### src/rtl/regfile_write_arbiter.sv
// Merges N_SRC writeback streams into the single register-file write port through per-source
// FIFOs and a round-robin drain. Define REGFILE_WQ_BYPASS_EN for 1-cycle bypass when all FIFOs are empty.
module regfile_write_arbiter #(
  parameter int N_SRC      = 2,
  parameter int DATA_WIDTH = 32,
  parameter int DEPTH      = 64,
  parameter int ADDR_DEPTH = (DEPTH > 1) ? $clog2(DEPTH) : 1,
  parameter int Q_DEPTH    = 2
) (
  input  logic                        clk,
  input  logic                        rst_n,
  input  logic [N_SRC-1:0]            src_valid_i,
  output logic [N_SRC-1:0]            src_ready_o,
  input  logic [N_SRC*ADDR_DEPTH-1:0] src_waddr_i,
  input  logic [N_SRC*DATA_WIDTH-1:0] src_wdata_i,
  input  logic                        flush_i,
  output logic                        we_o,
  output logic [ADDR_DEPTH-1:0]       waddr_o,
  output logic [DATA_WIDTH-1:0]       wdata_o,
  output logic                        busy_o
);
  localparam int PW = $clog2(Q_DEPTH);
  localparam int RW = (N_SRC > 1) ? $clog2(N_SRC) : 1;
  localparam logic [PW:0] PTR_ONE = 1;
  localparam logic [RW-1:0] RR_ONE = 1;

  logic [ADDR_DEPTH-1:0] q_addr [N_SRC][Q_DEPTH];
  logic [DATA_WIDTH-1:0] q_data [N_SRC][Q_DEPTH];
  logic [PW:0]           wr_ptr [N_SRC];
  logic [PW:0]           rd_ptr [N_SRC];
  logic [N_SRC-1:0]      empty, full, push, pop;
  logic [RW-1:0]         rr_ptr, grant_idx, rr_next;
  logic                  grant_valid, bypass;
  logic [ADDR_DEPTH-1:0] sel_addr;
  logic [DATA_WIDTH-1:0] sel_data;

  function automatic int wrap_src(int base, int k);
    int s;
    s = base + k;
    if (s >= N_SRC) s = s - N_SRC;
    return s;
  endfunction

  // Pointers carry one extra wrap bit so equal low bits distinguish full from empty.
  always_comb begin
    empty = '0;
    full  = '0;
    for (int i = 0; i < N_SRC; i++) begin
      empty[i] = (wr_ptr[i] == rd_ptr[i]);
      full[i]  = (wr_ptr[i][PW] != rd_ptr[i][PW]) && (wr_ptr[i][PW-1:0] == rd_ptr[i][PW-1:0]);
    end
  end

  assign src_ready_o = ~full & {N_SRC{~flush_i}};
  assign busy_o      = (|(~empty)) | we_o;

  always_comb begin
    grant_valid = 1'b0;
    grant_idx   = '0;
    bypass      = 1'b0;
    for (int k = 0; k < N_SRC; k++) begin
      if (!grant_valid && !empty[wrap_src(int'(rr_ptr), k)]) begin
        grant_valid = 1'b1;
        grant_idx   = RW'(wrap_src(int'(rr_ptr), k));
      end
    end
`ifdef REGFILE_WQ_BYPASS_EN
    if (&empty && !flush_i) begin
      for (int k = 0; k < N_SRC; k++) begin
        if (!grant_valid && src_valid_i[wrap_src(int'(rr_ptr), k)]) begin
          grant_valid = 1'b1;
          grant_idx   = RW'(wrap_src(int'(rr_ptr), k));
          bypass      = 1'b1;
        end
      end
    end
`endif
    rr_next = (int'(grant_idx) == N_SRC - 1) ? '0 : grant_idx + RR_ONE;
  end

  always_comb begin
    sel_addr = q_addr[grant_idx][rd_ptr[grant_idx][PW-1:0]];
    sel_data = q_data[grant_idx][rd_ptr[grant_idx][PW-1:0]];
    if (bypass) begin
      sel_addr = src_waddr_i[int'(grant_idx)*ADDR_DEPTH +: ADDR_DEPTH];
      sel_data = src_wdata_i[int'(grant_idx)*DATA_WIDTH +: DATA_WIDTH];
    end
  end

  // A bypassed source must not also be enqueued.
  always_comb begin
    push = src_valid_i & src_ready_o;
    pop  = '0;
    if (grant_valid && !flush_i) begin
      if (bypass) push[grant_idx] = 1'b0;
      else        pop[grant_idx]  = 1'b1;
    end
  end

  always_ff @(posedge clk or negedge rst_n) begin
    if (!rst_n) begin
      for (int i = 0; i < N_SRC; i++) begin
        wr_ptr[i] <= '0;
        rd_ptr[i] <= '0;
      end
      rr_ptr <= '0;
    end else if (flush_i) begin
      for (int i = 0; i < N_SRC; i++) begin
        wr_ptr[i] <= '0;
        rd_ptr[i] <= '0;
      end
      rr_ptr <= '0;
    end else begin
      for (int i = 0; i < N_SRC; i++) begin
        if (push[i]) wr_ptr[i] <= wr_ptr[i] + PTR_ONE;
        if (pop[i])  rd_ptr[i] <= rd_ptr[i] + PTR_ONE;
      end
      if (grant_valid) rr_ptr <= rr_next;
    end
  end

  always_ff @(posedge clk) begin
    for (int i = 0; i < N_SRC; i++) begin
      if (push[i]) begin
        q_addr[i][wr_ptr[i][PW-1:0]] <= src_waddr_i[i*ADDR_DEPTH +: ADDR_DEPTH];
        q_data[i][wr_ptr[i][PW-1:0]] <= src_wdata_i[i*DATA_WIDTH +: DATA_WIDTH];
      end
    end
  end

  // Address/data hold between writes; only the strobe drops.
  always_ff @(posedge clk or negedge rst_n) begin
    if (!rst_n) begin
      we_o    <= 1'b0;
      waddr_o <= '0;
      wdata_o <= '0;
    end else begin
      we_o <= grant_valid & ~flush_i;
      if (grant_valid && !flush_i) begin
        waddr_o <= sel_addr;
        wdata_o <= sel_data;
      end
    end
  end
endmodule

### config.mk
export PLATFORM = asap7
export DESIGN_NAME = regfile_write_arbiter
export DESIGN_NICKNAME = d
export VERILOG_FILES = /design/src/rtl/regfile_write_arbiter.sv
export SDC_FILE = /design/constraint.sdc
export NUM_CORES = 1
export LEC_CHECK = 0
export BUFFER_PORTS_ARGS = -buffer_cell BUFx2_ASAP7_75t_R
export CORE_MARGIN = 3
export CORE_UTILIZATION = 55
export CORNER = TC
export DETAILED_ROUTE_END_ITERATION = 16
export HOLD_SLACK_MARGIN = 15.0
export PLACE_DENSITY = 0.79
export SYNTH_ARGS = -nofsm -noshare
export SYNTH_HDL_FRONTEND = slang
export SYNTH_SLANG_ARGS = --single-unit
### constraint.sdc
# times in ps, capacitances in fF
create_clock -name clk -period 450 [get_ports clk]
set_input_delay 22.5 -clock clk [delete_from_list [all_inputs] [get_ports clk]]
set_output_delay 22.5 -clock clk [all_outputs]
set_load 1 [all_outputs]
; ---- After elaboration in Yosys (flattened, before gate mapping)
; Memory sizes are Yosys's and may differ from the RTL's.
; Cells that the tools add are included.
; W data, S select, Z words.
[totals]
ff_bits = 48
input_bits = 81
memories = 2
mem_bits_rw = 152
word_cells = 109
out_inout_bits = 42
[op_classes]
n_addsub = 8
n_mux = 47
reduce_logical = 15
n_bitwise = 11
order_cmp = 12
eq_ne = 6
[memory_table]
columns = memory, depth, word_bits, read_ports, rd_ports_with_merged_regs, write_ports, line
row1 = q_data, 2, 64, 1, 0, 2, 28  ; logic [DATA_WIDTH-1:0] q_data [N_SRC][Q_DEPTH];
row2 = q_addr, 2, 12, 1, 0, 2, 27  ; logic [ADDR_DEPTH-1:0] q_addr [N_SRC][Q_DEPTH];
[op_table]
columns = operator, n
row1 = $mux W32, 7
row2 = $mux W64, 2
row3 = $demux W32 S1, 2
row4 = $lt A32 B3 Y1 const B, 2
row5 = $mux W6, 5
row6 = $mux W12, 2
row7 = $mux W1, 19
row8 = $demux W6 S1, 2
row9 = $ge A2 B2 Y1 const B, 5
row10 = $mux W2, 5
row11 = $reduce_bool A2 Y1, 5
row12 = $add A2 B1 Y2 const B, 4
row13 = $mux W4, 2
row14 = $not A1 Y2, 4
row15 = $logic_and A1 B1 Y1, 7
row16 = $and A2 B2 Y2, 2
row17 = $eq A2 B2 Y1, 2
row18 = $lt A2 B1 Y1 const B, 2
row19 = $not A2 Y2, 2
row20 = $sub A1 B2 Y3 const B, 1
row21 = $sub A2 B2 Y3 const B, 1
row22 = $add A1 B1 Y2 const B, 1
row23 = $eq A1 B1 Y1, 2
row24 = $ge A1 B2 Y1 const B, 1
row25 = other kinds (10), 12

; ---- Logic depth before layout (Yosys ltp)
; Gate-level depths: netlist (run 1).
[logic_depth]
ltp_word = 17
mapped_depth = 9
mapped_depth_nobuf = 6

; ---- Worst setup path after synthesis (run 1)
; No wires, ideal clock.
[synth_timing]
path_kind = reg2reg
start = register wr_ptr[0] (netlist bit)
end = register wdata_o[10]
required_time_ps = 424.2
setup_time_ps = 25.8
period_less_slack_ps = 287.6
path_slack_ps = 162.4
arrival_ps = 261.8
n_path_buf = 1
stages_incl_launch_ff = 8
cell_sequence = DFFASRHQNx1 > XNOR2x1 > AND4x2 > OR2x6 > INVx5 > BUFx6f > OA211x2 > AOI21x1
[synth_via]
elab_chain_cells = 15
word_cells_on_any_way = 23
classes_between = eq/ne: 1 / mux: 16 / bitwise: 2 / reduce/logical: 3 / memory: 1
[synth_lines]
columns = element, line
row1 = "start, declared", 29  ; logic [PW:0] wr_ptr [N_SRC];
row2 = "start signal, assigned by index", 115  ; if (push[i]) wr_ptr[i] <= wr_ptr[i] + PTR_ONE;
row3 = $eq A2 B2 Y1 (*), 49  ; empty[i] = (wr_ptr[i] == rd_ptr[i]);
row4 = $mux W1 (implied by the code) (3 in series), 62  ; if (!grant_valid && !empty[wrap_src(int'(rr_ptr), k)]) begin
row5 = $logic_not A1 Y1, 62
row6 = $logic_and A1 B1 Y1, 62
row7 = $mux W1, 62
row8 = $not A1 Y2 (implied by the code), 83  ; sel_data = q_data[grant_idx][rd_ptr[grant_idx][PW-1:0]];
row9 = $mux W1 (implied by the code) (3 in series), 83
row10 = $not A1 Y2 (implied by the code), 83
row11 = $mux W32 (implied by the code) (3 in series), 83
row12 = "end signal, assigned", 141  ; wdata_o <= sel_data;
row13 = "end, declared", 19  ; output logic [DATA_WIDTH-1:0] wdata_o,
; Every way passes the cells marked *; elsewhere a longest branch is shown, timed or not. The select of a mux whose other input is x is not followed.
; A chain may end at the register's enable or synchronous reset.

; ---- Worst setup path in the final report (run 1)
[layout_timing]
start = register rd_ptr[2] (netlist bit)
end = register wdata_o[15]
[layout_via]
elab_chain_cells = 15
word_cells_on_any_way = 23
classes_between = eq/ne: 1 / mux: 16 / bitwise: 2 / reduce/logical: 3 / memory: 1
[layout_lines]
columns = element, line
row1 = "start, declared", 30  ; logic [PW:0] rd_ptr [N_SRC];
row2 = "start signal, assigned by index", 116  ; if (pop[i]) rd_ptr[i] <= rd_ptr[i] + PTR_ONE;
row3 = $eq A2 B2 Y1, 49
row4 = $mux W1 (implied by the code) (3 in series), 62
row5 = $logic_not A1 Y1, 62
row6 = $logic_and A1 B1 Y1, 62
row7 = $mux W1, 62
row8 = $not A1 Y2 (implied by the code), 83
row9 = $mux W1 (implied by the code) (3 in series), 83
row10 = $not A1 Y2 (implied by the code), 83
row11 = $mux W32 (implied by the code) (3 in series), 83
; Parallel ways exist; a longest one is shown, timed or not. The select of a mux whose other input is x is not followed.

==> summary.md, run 1 <==
| Metric | Value |
|---|---|
| Outcome | finished clean |
| Crit-path max FO | 41 |
| CP arrival | 453 ps |
| HP Class | input port to register |
| Worst skew pair latency | 87 ps |
| Max-Slew Margin vs Limit | 43.8% |
| Crit path launch type | register |
| Final period utilization | 86.6% |
| Area of the mapped netlist | 128 sq um |
| Design area | 172 sq um |
| CTS tree | built |
| Worst Setup End Kind | register |
| R2R Setup Slk | 60 ps |
| GRT overflow | 0 |
| Post-CTS Setup Inserts | 0 |
| Worst Skew | 7.13 ps |
| Register area | 62.5 sq um |
| Max-cap violations | 0 |
| Core area | 226 sq um |
| Final setup viols | 0 |
| Root Driver | BUFx4 |
| Bufs on Longest Clock Path | 2 |
| Row count | 55 |
| Global-route wire length before repair | 4600 um |
| Vias | 10,200 |
| Die Ht | 21.3 um |
| Hold path endpoint | wr_ptr[2]$_DFFE_PN0P_ |
| Final hold viol count | 0 |
| CTS H-Tree Depth | 4 |
| DRT iter0 DRCs | 349 |
| Largest net degree at the start of global routing | 49 |
| Peak Freq | 2570 MHz |
| Worst R2R End | wdata_o[15]$_DFFE_PN0P_ |
| Routability Congestion | 0.540 |
| Die ar. | 453 sq um |
| Detailed Place HPWL | 1820 um |
| RSZ-0062 raised after global routing | no |
| Placed instance area | 137 sq um |
| Routed WL per cell | 2.06 um |
| Starting Density | 56.8% |
| Fin crit period | 390 ps |
| Vias in the first global route | 8,948 |
| Total clock sinks | 200 |
| Total negative slack | 0 ps |
| Share of cells above drive strength 1 | 52.3% |
| CP required | 513 ps |
| Worst Tran Pin Value | 180 ps |
| Maximum vdd drop | 6.88 mV |
| Clock buffer count from CTS | 17 |
| Register area share after synthesis | 48.7% |
| Number of fill cells | 994 |
| Clk slew on worst S/H paths | 19 ps |
| Num ports | 123 |
| Detailed Routing Iterations Pass 1 | 4 |
| Worst hold stages | 6 |
| Worst R2R Start | rd_ptr[2]$_DFFE_PN0P_ |
| Pleak | 134 nW |
| Yosys cell types | 28 |
| Via density | 6.59 |
| Total GRT Usage | 7.86% |
| Detail Route Antenna Nets | 0 |
| Avg Inst Size Synth | 0.144 sq um |
| Synth Warn # | 1 |
| CP Class | register to register |
| Synth Instances | 894 |
| DRC violation count after routing | 0 |
| Port Buffers | 122 |
| Hold path startpoint | src_valid_i[0] |
| Pwr Density | 16,600 nW/um^2 |
| Worst Reg-to-Reg Cells | 6 |
| Multi-input gate area | 56.4 sq um |
| Slew Viols, Final | 0 |
| Yosys reg bits | 200 |
| Area growth, synth to finish | 34.1% |
| Nets@finish | 1,505 |
| Ant. Diodes | 0 |
| Die Width | 21.3 um |
| Final WL | 3180 um |
## cell type report
| type | instances | share of cell area (%) |
|---|---|---|
| flip-flops and latches | 200 | 36.3 |
| multi-input cells | 573 | 32.7 |
| inverters | 48 | 1.28 |
| clock buffers | 21 | 2.56 |
| repair buffers | 536 | 23.0 |
| clock inverters | 11 | 1.05 |
| well taps | 110 | 1.86 |
| tie cells | 48 | 1.22 |
## report_power, final
group / leakage (nW) / switching (mW) / internal, mW
Combinational: 82.5 / 0.560 / 0.733
Clock: 8.15 / 0.210 / 0.221
Sequential: 43.5 / 0.182 / 0.954
Total: 134 / 0.952 / 1.91
## worst max-delay path by stage
stage                          startpoint                 endpoint  slack, ps  depth (start not counted)
floorplan           wr_ptr[0]$_DFFE_PN0P_  wdata_o[10]$_DFFE_PN0P_        162                          7
global placement    rd_ptr[2]$_DFFE_PN0P_  wdata_o[15]$_DFFE_PN0P_         70                          6
detailed placement  rd_ptr[2]$_DFFE_PN0P_  wdata_o[14]$_DFFE_PN0P_         64                          6
CTS                 rd_ptr[2]$_DFFE_PN0P_   wdata_o[3]$_DFFE_PN0P_         64                          6
global route        rd_ptr[2]$_DFFE_PN0P_   wdata_o[6]$_DFFE_PN0P_         56                          6
finish              rd_ptr[2]$_DFFE_PN0P_  wdata_o[15]$_DFFE_PN0P_         60                          6
## logic make-up (layout without fill, tap and decap cells)
group,count (synthesis),in the layout,share of synthesized area (%)
other cells,1,48,0.0341
flops,200,200,48.7
compound gates,317,317,25.8
simple gates,247,247,17.0
xor+xnor,9,9,1.18
buf+inv,120,616,7.37
## per-stage QoR
stage	hold slack, ps	instances	total power, mW	util [%]	setup WS (ps)
2_1_floorplan	1.34	941	2.13	-	162
3_3_place_gp	48.7	1119	2.27	60.6	70.0
3_5_place_dp	49.0	1119	2.28	60.6	64.0
4_1_cts	-42.8	1383	2.80	70.8	64.4
5_1_grt	19.0	1547	2.95	76.2	56.3
6_report	23.8	1547	2.86	76.2	60.4
## registers in the layout, summed over array words and instances (netlist names)
signal   count
q_data     128
wdata_o     32
q_addr      24
waddr_o      6
rd_ptr       4
wr_ptr       4
rr_ptr       1
we_o         1
## cells in the mapped netlist
cell type | n | area, sq um
DFFASRHQNx1 | 48 | 18.2
AND3x1 | 5 | 0.437
XOR2x2 | 1 | 0.160
AO21x1 | 145 | 12.7
DFFHQNx1 | 152 | 44.3
XNOR2x1 | 4 | 0.700
NAND2x1 | 4 | 0.350
BUFx6f | 17 | 2.48
AOI21x1 | 41 | 4.78
AND2x2 | 81 | 7.09
TIEHIx1 | 1 | 0.0437
OA21x2 | 6 | 0.612
BUFx2 | 39 | 2.84
XOR2x1 | 1 | 0.175
NOR3x1 | 1 | 0.160
AND4x2 | 1 | 0.117
INVx1 | 46 | 2.01
OR2x6 | 1 | 0.175
BUFx3 | 12 | 1.05
OA211x2 | 39 | 4.55
AO221x1 | 38 | 5.54
INVx5 | 1 | 0.102
INVx3 | 1 | 0.0729
XNOR2x2 | 3 | 0.481
AO21x2 | 48 | 4.90
NOR2x1 | 154 | 13.5
BUFx12f | 3 | 0.787
BUFx4f | 1 | 0.117
## placed cells by master, fill, tap and decap left out, drive strengths merged
master     instances
XNOR2              7
DFFHQN           152
OR2                1
NOR2             154
OA211             39
AO21             193
TIEHI             48
BUF              557
XOR2               2
AOI21             41
AND3               5
AND2              81
NAND2              4
DFFASRHQN         48
OA21               6
AO221             38
AND4               1
INV               56
CKINVDC            3
NOR3               1
## per-layer routing
metal | global-route usage (%) | routed length (um) | part of all wire [%] | vias to the layer above
M6 | 0 | 0 | 0 | 0
M5 | 2.84 | 153 | 4.8 | 2
M2 | 16.2 | 1060 | 33 | 5400
M1 | - | - | - | 4017
M3 | 15.5 | 1560 | 49 | 677
M7 | 0 | 0 | 0 | -
M4 | 3.88 | 415 | 13 | 104
## critical path, stage by stage (launching register included)
cell and delay [ps]:
DFFASRHQNx1 100, XNOR2x1 41, AND4x2 46, OR2x6 48
INVx5 42, OA211x2 59, AOI21x1 14
## repair_timing
item | CTS | global route
resized for setup | 0 | 0
endpoints found under the hold margin | 209 | 135
hold buffers | 232 | 164
No activity file was read; power rests on OpenSTA's default activity.
==> run 2: changes to the inputs <==
CELL_PAD_IN_SITES_DETAIL_PLACEMENT = 1   (was default)
CELL_PAD_IN_SITES_GLOBAL_PLACEMENT = 1   (was default)
CORE_UTILIZATION = 51   (was 55)
PLACE_DENSITY = 0.88   (was 0.79)
==> summary.md, run 2 (synthesis gave the netlist of run 1 again) <==
| Metric | Value |
|---|---|
| Critical path's slowest cell | DFFASRHQNx1 |
| Vias in the first global route | 9,755 (+9.0%) |
| Total GRT Usage | 9.04% (+1.2 points) |
| Largest register FFs | 128 (unchanged) |
| CTS H-Tree Depth | 4 (unchanged) |
| Multi-input gate area | 56.4 sq um (unchanged) |
| RSZ-0062 raised after global routing | no |
| Total clock sinks | 200 (unchanged) |
| Global-route wire length before repair | 5520 um (+20%) |
| Layout Utilization | 71.1% (-5.1 points) |
| Slew Viols, Final | 0 (unchanged) |
| Die Width | 21.9 um (+2.8%) |
| Worst Skew | 7.30 ps (+0.169 ps) |
| Ant. Diodes | 0 (unchanged) |
| Total negative slack | 0 ps (unchanged) |
| Row count | 57 (+3.6%) |
| Area growth, synth to finish | 34.8% |
| Outcome | finished clean |
| Fin crit period | 420 ps (+30.1 ps) |
| Worst Tran Pin Value | 194 ps (+13.9 ps) |
| Largest net degree at the start of global routing | 78 (+59%) |
| Max incr delay on CP | 75 ps (-24 ps) |
| Root Driver | BUFx4 |
| Post-CTS resize count | 0 (unchanged) |
| Detail Route Antenna Nets | 0 (unchanged) |
| DRT iter0 DRCs | 287 (-18%) |
| Detailed Place HPWL | 1960 um (+7.5%) |
| Clock buffer count from CTS | 17 (unchanged) |
| CTS tree | built |
| Commonest non-fill, non-tap cell in the layout | BUFx2 |
| Via density | 7.34 (+11%) |
| CP arrival | 504 ps (+51 ps) |
| Placed cell count | 1,123 (+0.36%) |
| Final hold viol count | 0 (unchanged) |
| Maximum vdd drop | 6.93 mV (+0.70%) |
| Pleak | 135 nW (+0.37%) |
| Final setup viols | 0 (unchanged) |
| Worst path bufs/invs | 3 (+2) |
| Commonest non-fill, non-tap cells in the layout | 517 x BUFx2, 154 x NOR2x1, 152 x DFFHQNx1, 145 x AO21x1, 81 x AND2x2 |
| Routed WL per cell | 3.06 um (+49%) |
| Core area | 244 sq um (+7.7%) |
| Bufs on Longest Clock Path | 2 (unchanged) |
| Crit-path max FO | 50 (+22%) |
| Detailed Routing Iterations Pass 1 | 5 (+1) |
| Worst path top cell family by delay | buffers and inverters |
| Max-Slew Margin vs Limit | 39.5% (-4.3 points) |
| Pwr Density | 17,400 nW/um^2 (+4.8%) |
| Vias | 11,400 (+12%) |
| Count of non-filler cells in the finished layout | 1,551 (+0.26%) |
| Number of fill cells | 1,959 (+97%) |
| Peak Freq | 2380 MHz (-7.2%) |
| Die Ht | 21.9 um (+2.8%) |
| Starting Density | 52.7% (-4.0 points) |
| Clk slew on worst S/H paths | 20 ps (about the same) |
| Register area | 62.5 sq um (unchanged) |
| Final period utilization | 93.3% (+6.7 points) |
| Final WL | 4740 um (+49%) |
| CP required | 535 ps (+21 ps) |
| Num ports | 123 (unchanged) |
| Worst Setup End Kind | register |
| Die ar. | 478 sq um (+5.6%) |
| Max-cap violations | 0 (unchanged) |
| CP Class | register to register |
| Worst-path cell chain | BUFx3, XOR2x2, OA211x2, AND2x2, BUFx6f, NOR2x1, AO21x1, BUFx2 |
| GRT overflow | 0 (unchanged) |
| Worst skew pair latency | 90 ps (+3 ps) |
| DRC violation count after routing | 0 (unchanged) |
| HP Class | input port to register |
| Routability Congestion | 0.516 (-4.5%) |
| Port Buffers | 122 (unchanged) |
| Nets@finish | 1,505 (unchanged) |
| Crit path launch type | register |
| Share of cells above drive strength 1 | 52.3% (unchanged) |
==> run 2: worst reg2reg max path, delay by kind of cell (launching register included) <==
kind	cells	stage delay, ps
buffers and inverters	3	129
XOR/XNOR	1	49
AND/OR/NAND/NOR	2	103
AO/OA/AOI/OAI	2	61
flip-flops	1	75
==> run 2: what timing repair did <==
action,4_1_cts,5_1_grt
setup buffers,0,0
hold endpoints to repair,210,137
hold buffers,233,163
==> run 2: final timing paths <==
check	from	end	slack [ps]	depth (start not counted)
max	rd_ptr[2]$_DFFE_PN0P_	q_data[0][7]$_DFFE_PP_	30	8
min	src_wdata_i[36]	q_data[1][4]$_DFFE_PP_	25	6
max reg2reg	rd_ptr[2]$_DFFE_PN0P_	q_data[0][7]$_DFFE_PP_	30	8
min reg2reg	wdata_o[15]$_DFFE_PN0P_	wdata_o[15]$_DFFE_PN0P_	58	1
max in group asynchronous	rst_n	wdata_o[12]$_DFFE_PN0P_	354	8
min in group asynchronous	rst_n	wdata_o[21]$_DFFE_PN0P_	26	7
==> run 2: final cells by class <==
class                           instances  area share (%)
Sequential cell                       200            36.1
Multi-Input combinational cell        573            32.6
Timing Repair Buffer                  536            22.9
Clock buffer                           20            2.57
Tap cell                              114            1.92
Clock inverter                         12            1.39
Inverter                               48            1.27
Tie cell                               48            1.21
==> run 2: metal layers <==
layer	up-vias	wire [um]	GRT usage, %
M3	909	2660	20.1
M6	0	0	0
M4	141	483	3.08
M5	0	175	2.64
M7	-	0	0
M1	4016	-	-
M2	6325	1420	17.7
==> run 2: per-stage QoR <==
step	hold slack (ps)	total power, mW	worst slack [ps]	cell area, sq um
2_1_floorplan	1.34	2.13	162	130
3_3_place_gp	48.7	2.28	87.8	137
3_5_place_dp	49.2	2.30	82.3	137
4_1_cts	-43.5	2.83	63.9	161
5_1_grt	22.6	3.07	28.8	173
6_report	25.0	3.01	30.2	173
==> run 2: report_power, final <==
part           internal [mW]  switching [mW]  total [mW]  leakage, nW
Clock                  0.229           0.235       0.464         8.61
Sequential             0.953           0.201        1.15         43.5
Combinational          0.738           0.656        1.39         82.5
Total                   1.92            1.09        3.01          135
==> run 3: changes to the inputs <==
RECOVER_POWER = 100   (was default)
==> summary.md, run 3 (synthesis gave the netlist of run 1 again) <==
| Metric | Value |
|---|---|
| Outcome | finished clean |
| Worst R2R End | q_data[0][7]$_DFFE_PP_ |
| Pwr Density | 17,400 nW/um^2 (about the same) |
| Sw frac | 36.3% (+0.056 points) |
| DRC violation count after routing | 0 (unchanged) |
| Worst Tran Pin Value | 239 ps (+45.6 ps) |
| R2R Setup Slk | 31 ps (about the same) |
| Vias in the first global route | 9,755 (unchanged) |
| Port Buffers | 122 (unchanged) |
| Num ports | 123 (unchanged) |
| Commonest non-fill, non-tap cells in the layout | 526 x BUFx2, 154 x NOR2x1, 152 x DFFHQNx1, 145 x AO21x1, 81 x AND2x2 |
| Via density | 7.40 (+0.81%) |
| Hold path endpoint | q_addr[1][5]$_DFFE_PP_ |
| Die Width | 21.9 um (unchanged) |
| Fin crit period | 419 ps (-0.317 ps) |
| Slew Viols, Final | 0 (unchanged) |
| Root Driver | BUFx4 |
| Total clock sinks | 200 (unchanged) |
| Nets@finish | 1,505 (unchanged) |
| CP arrival | 504 ps (about the same) |
| Routed wire length on M3 | 2670 um (+0.45%) |
| Starting Density | 52.7% (unchanged) |
| Sequential share of power | 38.3% (about the same) |
| Max-Slew Margin vs Limit | 25.2% (-14 points) |
| Post-CTS Setup Inserts | 0 (unchanged) |
| WL M2 | 1420 um (unchanged) |
| Net switching power | 1.09 mW (about the same) |
| CTS tree | built |
| Largest net degree at the start of global routing | 78 (unchanged) |
| Pleak | 134 nW (-0.56%) |
| Commonest non-fill, non-tap cell in the layout | BUFx2 |
| Wire length on M4 | 491 um (+1.7%) |
| Routed WL per cell | 3.07 um (+0.53%) |
| Final hold viol count | 0 (unchanged) |
| Internal power | 1.92 mW (-0.16%) |
| Max-cap violations | 0 (unchanged) |
| Row count | 57 (unchanged) |
| Worst Reg-to-Reg Cells | 8 (unchanged) |
| Worst Skew | 7.45 ps (+0.144 ps) |
| Clk slew on worst S/H paths | 22 ps (+2 ps) |
| Core area | 244 sq um (unchanged) |
| Worst hold stages | 6 (unchanged) |
| Bufs on Longest Clock Path | 2 (unchanged) |
| Ant. Diodes | 0 (unchanged) |
| Die Ht | 21.9 um (unchanged) |
| HP Class | input port to register |
| Share of cells above drive strength 1 | 52.2% (-0.070 points) |
| DRT iter0 DRCs | 304 (+5.9%) |
| Crit path launch type | register |
| Hold path startpoint | src_waddr_i[11] |
| Final period utilization | 93.2% (about the same) |
| Clock share of power | 15.4% (about the same) |
| CTS H-Tree Depth | 4 (unchanged) |
| RSZ-0062 raised after global routing | no |
| Worst R2R Start | rd_ptr[2]$_DFFE_PN0P_ |
| Routability Congestion | 0.516 (unchanged) |
| Area growth, synth to finish | 34.5% |
| Number of fill cells | 1,967 (+0.41%) |
| Layout Utilization | 70.9% (-0.12 points) |
| Crit-path max FO | 50 (unchanged) |
| Peak Freq | 2380 MHz (about the same) |
| Die ar. | 478 sq um (unchanged) |
| Post-CTS resize count | 0 (unchanged) |
| Clock buffer count from CTS | 17 (unchanged) |
| CP Class | register to register |
| Largest register FFs | 128 (unchanged) |
| Maximum vdd drop | 6.90 mV (-0.44%) |
| CP required | 534 ps (about the same) |
| Detail Route Antenna Nets | 0 (unchanged) |
| Final WL | 4770 um (+0.53%) |
| Total negative slack | 0 ps (unchanged) |
| Detailed Routing Iterations Pass 1 | 4 (-1) |
| Final setup viols | 0 (unchanged) |
| Detailed Place HPWL | 1960 um (unchanged) |
| Global-route wire length before repair | 5520 um (unchanged) |
| Total GRT Usage | 9.04% (unchanged) |
| GRT overflow | 0 (unchanged) |
| Comb pwr share | 46.2% (about the same) |
| Worst Setup End Kind | register |
| Vias | 11,500 (+0.81%) |
| Worst skew pair latency | 90 ps (about the same) |
run 3: cell types whose count changed in the layout (fill, tap and decap cells not counted):
cell	before	now
BUFx8	1	0
BUFx6f	4	3
AND4x2	1	0
BUFx2	517	526
AND4x1	0	1
BUFx3	14	7
run 3: power groups by stage:
| stage | registers (mW) | logic, mW | clock network [mW] |
|---|---|---|---|
| after CTS | 1.13 | 1.26 | 0.450 |
| after detailed placement | 1.15 | 1.15 | 0 |
| final | 1.15 | 1.39 | 0.464 |
| after global placement | 1.14 | 1.13 | 0 |
| after floorplan | 1.13 | 1.00 | 0 |
| after global routing | 1.16 | 1.43 | 0.473 |
run 3: what timing repair did:
action                                  4_1_cts  5_1_grt
hold endpoints to repair                    210      137
hold buffers                                233      163
endpoints found under the setup margin        0        0
run 3: per-stage QoR:
stage	area (sq um)	std cells	power, mW	hold WS (ps)	setup WS (ps)
6_report	173	1551	3.01	24.9	30.5
4_1_cts	161	1388	2.83	-43.5	63.9
2_1_floorplan	130	941	2.13	1.34	162
5_1_grt	173	1551	3.07	22.6	29.0
3_3_place_gp	137	1123	2.28	48.7	87.8
3_5_place_dp	137	1123	2.30	49.2	82.3
run 3: layout make-up:
type | count | area (sq um) | area share (%)
clock inverters | 12 | 2.41 | 1.39
repair buffers | 536 | 39.4 | 22.8
tie cells | 48 | 2.10 | 1.22
multi-input cells | 573 | 56.4 | 32.6
flip-flops and latches | 200 | 62.5 | 36.2
well taps | 114 | 3.32 | 1.92
clock buffers | 20 | 4.45 | 2.57
inverters | 48 | 2.20 | 1.27
run 3: how the worst max path moves through the flow:
stage,from,end,slack [ps],cells past startpoint
final,rd_ptr[2]$_DFFE_PN0P_,q_data[0][7]$_DFFE_PP_,31,8
after global routing,rd_ptr[2]$_DFFE_PN0P_,q_data[0][16]$_DFFE_PP_,29,8
after CTS,rd_ptr[2]$_DFFE_PN0P_,q_data[0][0]$_DFFE_PP_,64,8
after detailed placement,wr_ptr[0]$_DFFE_PN0P_,wdata_o[10]$_DFFE_PN0P_,82,6
after global placement,wr_ptr[0]$_DFFE_PN0P_,wdata_o[9]$_DFFE_PN0P_,88,6
after floorplan,wr_ptr[0]$_DFFE_PN0P_,wdata_o[10]$_DFFE_PN0P_,162,7
run 3: metal layers:
metal / track usage [%] / vias up / share of wire, %
M1: - / 4016 / -
M2: 17.7 / 6354 / 30
M3: 20.1 / 961 / 56
M4: 3.08 / 152 / 10
M5: 2.64 / 0 / 3.8
M6: 0 / 0 / 0
M7: 0 / - / 0
run 3: critical path, stage by stage, from the launching register on:
cell and delay [ps]:
DFFASRHQNx1 76, BUFx3 49, XOR2x2 46, OA211x2 32, AND2x2 53, BUFx6f 56
NOR2x1 26, AO21x1 28, BUFx2 21
